File: config.mk
export PLATFORM = ihp-sg13g2
export DESIGN_NAME = shift_unit_pipe_flat
export DESIGN_NICKNAME = d
export VERILOG_FILES = /design/src/rtl/shift_unit_pipe_if.sv /design/src/rtl/shift_unit_pipe.sv /design/src/flat_wrapper.sv
export SDC_FILE = /design/constraint.sdc
export NUM_CORES = 1
export LEC_CHECK = 0
export BUFFER_PORTS_ARGS = -buffer_cell sg13g2_buf_2
export CAP_MARGIN = 0
export CELL_PAD_IN_SITES_DETAIL_PLACEMENT = 0
export CELL_PAD_IN_SITES_GLOBAL_PLACEMENT = 1
export CORE_MARGIN = 20
export CORE_UTILIZATION = 39
export DETAILED_ROUTE_END_ITERATION = 16
export PLACE_DENSITY_LB_ADDON = 0.3
export SLEW_MARGIN = 25
export SYNTH_ARGS = -nofsm -noshare
export SYNTH_HDL_FRONTEND = slang
export SYNTH_SLANG_ARGS = --single-unit
File: constraint.sdc
create_clock -name clock -period 1.63 [get_ports clock]
set_input_delay 0.0815 -clock clock [delete_from_list [all_inputs] [get_ports clock]]
set_output_delay 0.0815 -clock clock [all_outputs]
set_load 0.05 [all_outputs]
File: src/rtl/shift_unit_pipe_if.sv
// shift_unit_pipe_if: handshake bus between the shift pipeline and its upstream/downstream
interface shift_unit_pipe_if #(
    parameter int WIDTH = 32,
    parameter int TAG_W = 5
);
    localparam int AW = $clog2(WIDTH);
    logic             in_valid;
    logic             in_ready;
    logic [WIDTH-1:0] in_data;
    logic [AW-1:0]    in_amt;
    logic [1:0]       in_mode;
    logic [TAG_W-1:0] in_tag;
    logic             out_valid;
    logic             out_ready;
    logic [WIDTH-1:0] out_data;
    logic [TAG_W-1:0] out_tag;
    logic             out_zero;
    modport master (
        output in_valid, in_data, in_amt, in_mode, in_tag, out_ready,
        input  in_ready, out_valid, out_data, out_tag, out_zero
    );
    modport slave (
        input  in_valid, in_data, in_amt, in_mode, in_tag, out_ready,
        output in_ready, out_valid, out_data, out_tag, out_zero
    );
endinterface

File: src/rtl/shift_unit_pipe.sv
// shift_unit_pipe: pipelined SLL/SRL/SRA/ROR with log2(WIDTH) binary sub-stages over PIPE registers
module shift_unit_pipe #(
    parameter int WIDTH = 32,
    parameter int PIPE  = 2,
    parameter int TAG_W = 5
) (
    input logic           clock,
    input logic           reset_n,
    shift_unit_pipe_if.slave bus
);
    localparam int AW = $clog2(WIDTH);

    // one binary sub-stage; the sign rides along so SRA never re-reads a partial MSB
    function automatic logic [WIDTH-1:0] shf(input logic [WIDTH-1:0] d, input int sh,
                                             input logic [1:0] m, input logic sg);
        logic [WIDTH:0] t;
        t = {m == 2'b10 ? sg : 1'b0, d};
        return m == 2'b00 ? d << sh :
               m == 2'b11 ? (d >> sh) | (d << (WIDTH - sh)) :
               WIDTH'($signed(t) >>> sh);
    endfunction

    logic w_stall;
    logic r_zero;

    for (genvar s = 0; s < PIPE; s++) begin : g_st
        logic [WIDTH-1:0] w_src;
        logic [WIDTH-1:0] w_res;
        logic [AW-1:0]    w_amt;
        logic [1:0]       w_mode;
        logic             w_sign;
        logic [TAG_W-1:0] w_tag;
        logic             w_vld;
        logic [WIDTH-1:0] r_data;
        logic [TAG_W-1:0] r_tag;
        logic             r_vld;
        if (s == 0) begin : g_in
            assign w_src  = bus.in_data;
            assign w_amt  = bus.in_amt;
            assign w_mode = bus.in_mode;
            assign w_sign = bus.in_data[WIDTH-1];
            assign w_tag  = bus.in_tag;
            assign w_vld  = bus.in_valid;
        end else begin : g_mid
            assign w_src  = g_st[s-1].r_data;
            assign w_amt  = g_st[s-1].g_ctl.r_amt;
            assign w_mode = g_st[s-1].g_ctl.r_mode;
            assign w_sign = g_st[s-1].g_ctl.r_sign;
            assign w_tag  = g_st[s-1].r_tag;
            assign w_vld  = g_st[s-1].r_vld;
        end
        // apply only the sub-stages that map onto this register stage
        always_comb begin
            w_res = w_src;
            for (int k = 0; k < AW; k++)
                if (w_amt[k] && (k * PIPE) / AW == s) w_res = shf(w_res, 1 << k, w_mode, w_sign);
        end
        // advance on no stall; payload only loads behind a valid so bubbles keep old data
        always_ff @(posedge clock or negedge reset_n) begin
            if (!reset_n) begin
                r_vld  <= 1'b0;
                r_data <= '0;
                r_tag  <= '0;
            end else if (!w_stall) begin
                r_vld <= w_vld;
                if (w_vld) begin
                    r_data <= w_res;
                    r_tag  <= w_tag;
                end
            end
        end
        if (s < PIPE - 1) begin : g_ctl
            logic [AW-1:0] r_amt;
            logic [1:0]    r_mode;
            logic          r_sign;
            // control for downstream sub-stages, not needed past the last stage
            always_ff @(posedge clock or negedge reset_n) begin
                if (!reset_n) begin
                    r_amt  <= '0;
                    r_mode <= '0;
                    r_sign <= 1'b0;
                end else if (!w_stall && w_vld) begin
                    r_amt  <= w_amt;
                    r_mode <= w_mode;
                    r_sign <= w_sign;
                end
            end
        end
    end

    assign w_stall       = g_st[PIPE-1].r_vld & ~bus.out_ready;
    assign bus.in_ready  = reset_n & ~w_stall;
    assign bus.out_valid = g_st[PIPE-1].r_vld;
    assign bus.out_data  = g_st[PIPE-1].r_data;
    assign bus.out_tag   = g_st[PIPE-1].r_tag;
    assign bus.out_zero  = r_zero;

    // zero flag registered alongside the final data so it tracks out_data exactly
    always_ff @(posedge clock or negedge reset_n) begin
        if (!reset_n) r_zero <= 1'b1;
        else if (!w_stall && g_st[PIPE-1].w_vld) r_zero <= ~|g_st[PIPE-1].w_res;
    end
endmodule
File: src/flat_wrapper.sv
// flat-port wrapper written by rule: the top's interface ports become plain ports
module shift_unit_pipe_flat 
#(
    parameter int WIDTH = 32,
    parameter int PIPE  = 2,
    parameter int TAG_W = 5
)
  (clock, reset_n, bus_in_valid, bus_in_data, bus_in_amt, bus_in_mode, bus_in_tag, bus_out_ready, bus_in_ready, bus_out_valid, bus_out_data, bus_out_tag, bus_out_zero);
  shift_unit_pipe_if #(.WIDTH(WIDTH), .TAG_W(TAG_W)) bus_i ();
  input logic clock;
  input logic reset_n;
  input wire logic [$bits(bus_i.in_valid)-1:0] bus_in_valid;
  input wire logic [$bits(bus_i.in_data)-1:0] bus_in_data;
  input wire logic [$bits(bus_i.in_amt)-1:0] bus_in_amt;
  input wire logic [$bits(bus_i.in_mode)-1:0] bus_in_mode;
  input wire logic [$bits(bus_i.in_tag)-1:0] bus_in_tag;
  input wire logic [$bits(bus_i.out_ready)-1:0] bus_out_ready;
  output wire logic [$bits(bus_i.in_ready)-1:0] bus_in_ready;
  output wire logic [$bits(bus_i.out_valid)-1:0] bus_out_valid;
  output wire logic [$bits(bus_i.out_data)-1:0] bus_out_data;
  output wire logic [$bits(bus_i.out_tag)-1:0] bus_out_tag;
  output wire logic [$bits(bus_i.out_zero)-1:0] bus_out_zero;
  assign bus_i.in_valid = bus_in_valid;
  assign bus_i.in_data = bus_in_data;
  assign bus_i.in_amt = bus_in_amt;
  assign bus_i.in_mode = bus_in_mode;
  assign bus_i.in_tag = bus_in_tag;
  assign bus_i.out_ready = bus_out_ready;
  assign bus_in_ready = bus_i.in_ready;
  assign bus_out_valid = bus_i.out_valid;
  assign bus_out_data = bus_i.out_data;
  assign bus_out_tag = bus_i.out_tag;
  assign bus_out_zero = bus_i.out_zero;
  shift_unit_pipe #(.WIDTH(WIDTH), .PIPE(PIPE), .TAG_W(TAG_W)) u_core (.clock(clock), .reset_n(reset_n), .bus(bus_i));
endmodule
==> run_results.csv, run 1 <==
group,metric,value,unit
placed_design,portBuffers,87,
yosys,synth.area.top_cells,"dfrbpq_1 31%, mux2_1 24%, o21ai_1 6.0%",
yosys,yosysUniqueCellTypes,32,
timing,timing.final.crit_share,0.960,
finish,layout-drive-gt1-share,0.153,
floorplan,initial_core_util,0.400,
placed_design,hpwl,25.8,mm
placed_design,post-place-ws,-57.3,ps
setup_path,cp-end-kind,"register",
clocking,cts_root_buf,"buf_8",
drt,routed_wl,31.7,mm
finish,nNetsFinal,1059,
drt,drt-vias-per-instance,6.60,
floorplan,fp-row-count,47,
yosys,synth-warning-count,1,
clocking,clk_path_buf_depth,2,
yosys,ys_seq_area_frac,0.311,
placed_design,place_congestion,0.547,
drt,drt_iter0_markers,400,
setup_path,arrival,1740,ps
drt,drc,0,
grt,track_usage,0.0869,
job,cap_violations,0,
finish,layout_common_cells,"169 x mux2_1, 120 x buf_1, 115 x buf_2, 87 x nand2_1, 86 x o21ai_1",
timing,hold_viol_final,0,
clocking,clock-sinks,82,
pwr,power.density,611,nW/µm²
grt,antenna_found_initial,0,
setup_path,path_class,"register to register",
run_status,outcome,"finished, violations left",
timing,tightest_slew,321,ps
clocking,insertion_delay,300,ps
floorplan,tap_cells,0,
yosys,yosys.area.top_type,"dfrbpq_1",
floorplan,die_h,222,µm
grt,grt_pass1_wl,48.9,mm
timing,fmax,0.639,GHz
finish,n_antenna_cell,0,
grt,grt_pass1_vias,7058,
clocking,h-tree-depth,4,
floorplan,die_x,222,µm
clocking,cts_buffers,17,
yosys,synth_ff_type,"dfrbpq_1",
min_path,min_path_cells,2,
yosys,syn_avg_cell_area,15.6,µm²
run_status,failed_checks,"fanout limit",
yosys,synthDominantCellAreaShare,0.311,
grt,grt_overflow,0,
drt,first_pass_iters,5,
timing,min_period,1560,ps
timing,finalSetupViolCount,0,
floorplan,ios,88,
drt,ant_nets,0,
drt,wl_per_cell,31.0,µm
min_path,min_path_type,"input pin to register",
grt,grt_use_metal4,0.00234,
drt,route.vias.total,6749,
setup_path,cp.required,1810,ps
yosys,ys_seq_elements,82,
grt,grt_util_metal3,0.141,
timing,fin_worst_skew,10.3,ps
yosys,syn_inst,827,
floorplan,dieArea,49200,µm²
yosys,syn-num-nets,875,
yosys,syn_area,12900,µm²
setup_path,r2r_cells,10,
timing,fin_setup_tns,0,ps
pwr,power_leakage,1160,nW
setup_path,startpoint_type,"register",
grt,gr-max-usage-layer,"Metal2",
timing,slew_headroom,0.872,
setup_path,reg2reg_slack,70,ps
finish,layout_commonest_cell,"mux2_1",
clocking,cts_tree,"done",
finish,syn2layout_area_growth,17.6,%
timing,worst_slack,65.9,ps
timing,slew_violations,0,
grt,gr-usage-metal2,0.212,
floorplan,core,32200,µm²
timing,drv_fanout,1,
pwr,max-vdd-ir-drop,0.0136,V
grt,grt_max_degree,17,
clocking,path_clk_slew,30,ps
setup_path,crit_fanout,8,
timing,fin_hold_ws,10.6,ps
==> through the flow <==
stage | power [mW] | cells | cell area (µm²) | util
2_1_floorplan | 6.04 | 827 | 12900 | -
3_3_place_gp | 7.08 | 981 | 14100 | 0.438
3_5_place_dp | 7.09 | 982 | 14100 | 0.439
4_1_cts | 9.29 | 1019 | 15100 | 0.467
5_1_grt | 9.73 | 1023 | 15200 | 0.471
6_report | 9.27 | 1023 | 15200 | 0.471
==> area by class of cell <==
class	instances	area, µm²
fill	1947	17100
multi-input combinational	622	7850
sequential	82	4020
timing repair buffer	257	2310
clock buffer	17	749
inverter	31	169
clock inverter	14	76.2
==> synth_stat cells (2+ instances only) <==
library cell / count
mux2_1: 169
nand2_1: 87
o21ai_1: 86
dfrbpq_1: 82
a22oi_1: 47
buf_1: 46
a21oi_1: 33
buf_2: 32
inv_1: 31
nor2_1: 28
and2_1: 27
nand2b_1: 25
nor2b_1: 21
mux4_1: 19
nand3_1: 19
a221oi_1: 15
a21o_1: 14
buf_4: 9
nand4_1: 5
nor3_1: 5
or3_1: 5
buf_8: 4
or2_1: 4
and3_1: 3
and4_1: 2
nand3b_1: 2
or4_1: 2
==> critical path: stages, from the launching register on <==
cell	delay, ps
dfrbpq_1	210
buf_8	100
inv_1	80
buf_4	140
a21oi_1	80
a221oi_1	200
and4_1	200
nand4_1	110
buf_2	120
nor4_2	150
a21oi_1	60
==> power by group <==
group	switching (mW)	total, mW	internal, mW
logic	1.92	3.29	1.37
registers	0.308	3.82	3.51
clock network	0.666	2.16	1.49
total	2.90	9.27	6.37
==> cells by family after synthesis <==
family,after synthesis,share of synthesized area
simple gates,238,0.158
compound gates,195,0.154
mux,188,0.294
buf+inv,123,0.0824
flops,82,0.311
xor+xnor,1,0.00112
==> routing by layer <==
layer / routed length (µm) / up-vias
Metal1: - / 3423
Metal2: 15800 / 3161
Metal3: 14600 / 161
Metal4: 1320 / 4
Metal5: 52 / -
==> worst paths after layout <==
| kind | start | to |
|---|---|---|
| max | u_core.g_st[0].g_ctl.r_amt[3]$_DFFE_PN0P_ | u_core.bus.out_zero$_DFFE_PN1P_ |
| min | bus_in_amt[3] | u_core.g_st[0].g_ctl.r_amt[3]$_DFFE_PN0P_ |
| max reg2reg | u_core.g_st[0].g_ctl.r_amt[3]$_DFFE_PN0P_ | u_core.bus.out_zero$_DFFE_PN1P_ |
| min reg2reg | u_core.bus.out_data[4]$_DFFE_PN0P_ | u_core.bus.out_data[4]$_DFFE_PN0P_ |
| max in group asynchronous | reset_n | u_core.g_st[0].r_data[29]$_DFFE_PN0P_ |
| min in group asynchronous | reset_n | u_core.bus.out_data[17]$_DFFE_PN0P_ |
==> repair_timing <==
action,in CTS,in global routing
hold endpoints to repair,6,0
endpoints found under the setup margin,1,1
gates resized for setup,1,19
hold buffers,6,0
pin swaps,0,9
setup buffers,0,4
==> state kept, by name, indices dropped and copies added (netlist names) <==
name / count
u_core.bus.out_data: 32
u_core.g_st.r_data: 32
u_core.bus.out_tag: 5
u_core.g_st.r_tag: 5
u_core.g_st.g_ctl.r_amt: 2
u_core.g_st.g_ctl.r_mode: 2
u_core.bus.out_valid: 1
u_core.bus.out_zero: 1
u_core.g_st.g_ctl.r_sign: 1
u_core.g_st.r_vld: 1
Power figures use the tool's default switching activity.
==> run 2: changes to the inputs <==
ABC_AREA = 1   (was unset)
==> run_results.csv, run 2 <==
group,metric,value,unit
min_path,min_path_type,"input pin to register",
grt,grt_overflow,0,
yosys,synthSimpleGateAreaFrac,0.335,
setup_path,cp-end-kind,"register",
clocking,h-tree-depth,4,
drt,ant_nets,0,
finish,fillers,2007,
drt,first_pass_iters,4,
setup_path,r2r_cells,8,
setup_path,startpoint_type,"input pin",
yosys,synth-warning-count,1,
timing,rsz0062_at_grt,"false",
yosys,yosys.area.top_type,"dfrbpq_1",
pwr,power_leakage,1110,nW
finish,layout_commonest_cell,"nand2_1",
timing,tightest_slew,329,ps
finish,multi_input_area,6750,µm²
grt,antenna_found_initial,0,
setup_path,path_class,"input pin to register",
floorplan,dieArea,47000,µm²
grt,track_usage,0.0857,
finish,layout-drive-gt1-share,0.189,
floorplan,initial_core_util,0.397,
yosys,ys_seq_elements,82,
drt,route.vias.total,6666,
clocking,path_clk_slew,30,ps
grt,gr-max-usage-layer,"Metal2",
yosys,syn_avg_cell_area,12.7,µm²
floorplan,die_x,217,µm
yosys,yosysUniqueCellTypes,30,
yosys,yosysMostFrequentCell,"nand2_1",
floorplan,tap_cells,0,
setup_path,crit_fanout,8,
drt,drt-vias-per-instance,5.87,
finish,nNetsFinal,1171,
finish,n_antenna_cell,0,
pwr,max-vdd-ir-drop,0.0121,V
placed_design,portBuffers,87,
finish,fin_cells,1135,
run_status,failed_checks,"fanout limit",
yosys,syn-num-nets,1006,
grt,grt_util_metal3,0.144,
timing,min_period,1500,ps
finish,syn2layout_area_growth,13.7,%
yosys,syn_inst,958,
yosys,synthXorXnorAreaFrac,0,
timing,drv_fanout,1,
clocking,clk_path_buf_depth,2,
timing,slew_headroom,0.869,
floorplan,ios,88,
grt,grt_max_degree,17,
yosys,synth_ff_type,"dfrbpq_1",
pwr,power.density,646,nW/µm²
grt,grt_use_metal4,0.000747,
setup_path,cp.required,1800,ps
clocking,insertion_delay,300,ps
timing,fin_hold_ws,21.5,ps
yosys,synthDominantCellAreaShare,0.329,
yosys,synth.area.top_cells,"dfrbpq_1 33%, nand2_1 13%, a21oi_1 8.3%",
grt,gr-usage-metal2,0.205,
setup_path,arrival,1670,ps
yosys,ys_seq_area_frac,0.329,
drt,drc,0,
drt,drt_iter0_markers,319,
yosys,synth.area.mux_share,0.0506,
clocking,clock-sinks,82,
job,cap_violations,0,
drt,routed_wl,30.0,mm
grt,grt_pass1_vias,7024,
yosys,synth_comb_area_leader,"simple AND/OR/NAND/NOR gates",
yosys,synth_compound_area_frac,0.168,
timing,fmax,0.665,GHz
clocking,cts_buffers,17,
clocking,cts_root_buf,"buf_8",
finish,seq_area,4020,µm²
placed_design,hpwl,25.0,mm
run_status,outcome,"finished, violations left",
placed_design,post-place-ws,150,ps
finish,layout_common_cells,"215 x nand2_1, 114 x nor2_1, 111 x a21oi_1, 103 x buf_2, 95 x buf_1",
timing,worst_slack,127,ps
timing,finalSetupViolCount,0,
floorplan,core,30700,µm²
yosys,syn_area,12200,µm²
clocking,cts_tree,"done",
placed_design,dp.cells,1095,
floorplan,die_h,217,µm
timing,timing.final.crit_share,0.922,
placed_design,place_congestion,0.548,
min_path,min_path_cells,3,
drt,wl_per_cell,26.4,µm
timing,slew_violations,0,
timing,fin_worst_skew,9.32,ps
timing,fin_setup_tns,0,ps
floorplan,fp-row-count,46,
yosys,synth_common_cells,"215 x nand2_1, 114 x nor2_1, 111 x a21oi_1",
timing,hold_viol_final,0,
grt,grt_pass1_wl,46.6,mm
[run 2: cell count changes in the layout (fill, tap and decap cells not counted), sizes merged, moves of 12 or more]
cell	delta
nand2	+164
mux2	-135
nor2	+105
a21oi	+93
buf	-49
o21ai	-49
inv	+39
nand3	+39
and2	-25
mux4	-19
a221oi	-14
a21o	-12
[run 2: final timing paths]
path                                                startpoint                                         end  slack (ps)
setup reg to reg              u_core.bus.out_valid$_DFFE_PN0N_  u_core.g_st[0].g_ctl.r_mode[0]$_DFFE_PN0P_         160
hold reg to reg            u_core.bus.out_data[25]$_DFFE_PN0P_         u_core.bus.out_data[25]$_DFFE_PN0P_         300
setup / recovery                                bus_in_mode[1]       u_core.g_st[0].r_data[19]$_DFFE_PN0P_         130
max in group asynchronous                              reset_n        u_core.g_st[0].r_data[6]$_DFFE_PN0P_         710
hold / removal                                  bus_in_mode[0]  u_core.g_st[0].g_ctl.r_mode[0]$_DFFE_PN0P_          20
min in group asynchronous                              reset_n         u_core.bus.out_data[15]$_DFFE_PN0P_         360
[run 2: where the power goes]
part	internal (mW)	switching (mW)
combinational	1.04	1.97
clock	1.49	0.678
sequential	3.51	0.273
total	6.04	2.92
[run 2: repair_timing]
item                                   4_1_cts  5_1_grt
setup buffers                                0        0
hold buffers                                 7        2
endpoints found under the hold margin        7        3
resized for setup                            0        1
setup endpoints to repair                    0        2
[run 2: layout make-up]
cell class / count / share of cell area
Clock inverter: 14 / 0.00550
Inverter: 70 / 0.0309
Timing Repair Buffer: 211 / 0.133
Sequential cell: 82 / 0.290
Clock buffer: 17 / 0.0540
Multi-Input combinational cell: 741 / 0.487
[run 2: logic make-up (layout without fill, tap and decap cells)]
group,after synthesis,after routing
AND/OR/NAND/NOR,500,500
multiplexers,34,34
buffers and inverters,135,312
AO/OA/AOI/OAI,207,207
flip-flops,82,82
[run 2: worst max-delay path: stages]
cell,delay [ps]
dlygate4sd3_1,360
buf_2,100
nor2_2,140
buf_2,170
buf_1,170
nand2_1,70
a22oi_1,160
a22oi_1,180
o21ai_1,120
nor2_1,60
a21oi_1,70
[run 2: through the flow]
stage | util | power [mW] | area, µm²
floorplan | - | 5.97 | 12200
global placement | 0.420 | 6.81 | 12900
detailed placement | 0.420 | 6.81 | 12900
CTS | 0.450 | 9.02 | 13800
global route | 0.451 | 9.42 | 13900
finish | 0.451 | 8.96 | 13900
[run 2: per-layer routing]
layer | routed length (µm) | part of all wire
Metal2 | 15300 | 0.51
Metal3 | 14100 | 0.47
Metal4 | 604 | 0.020
Metal5 | 3 | 0.00010
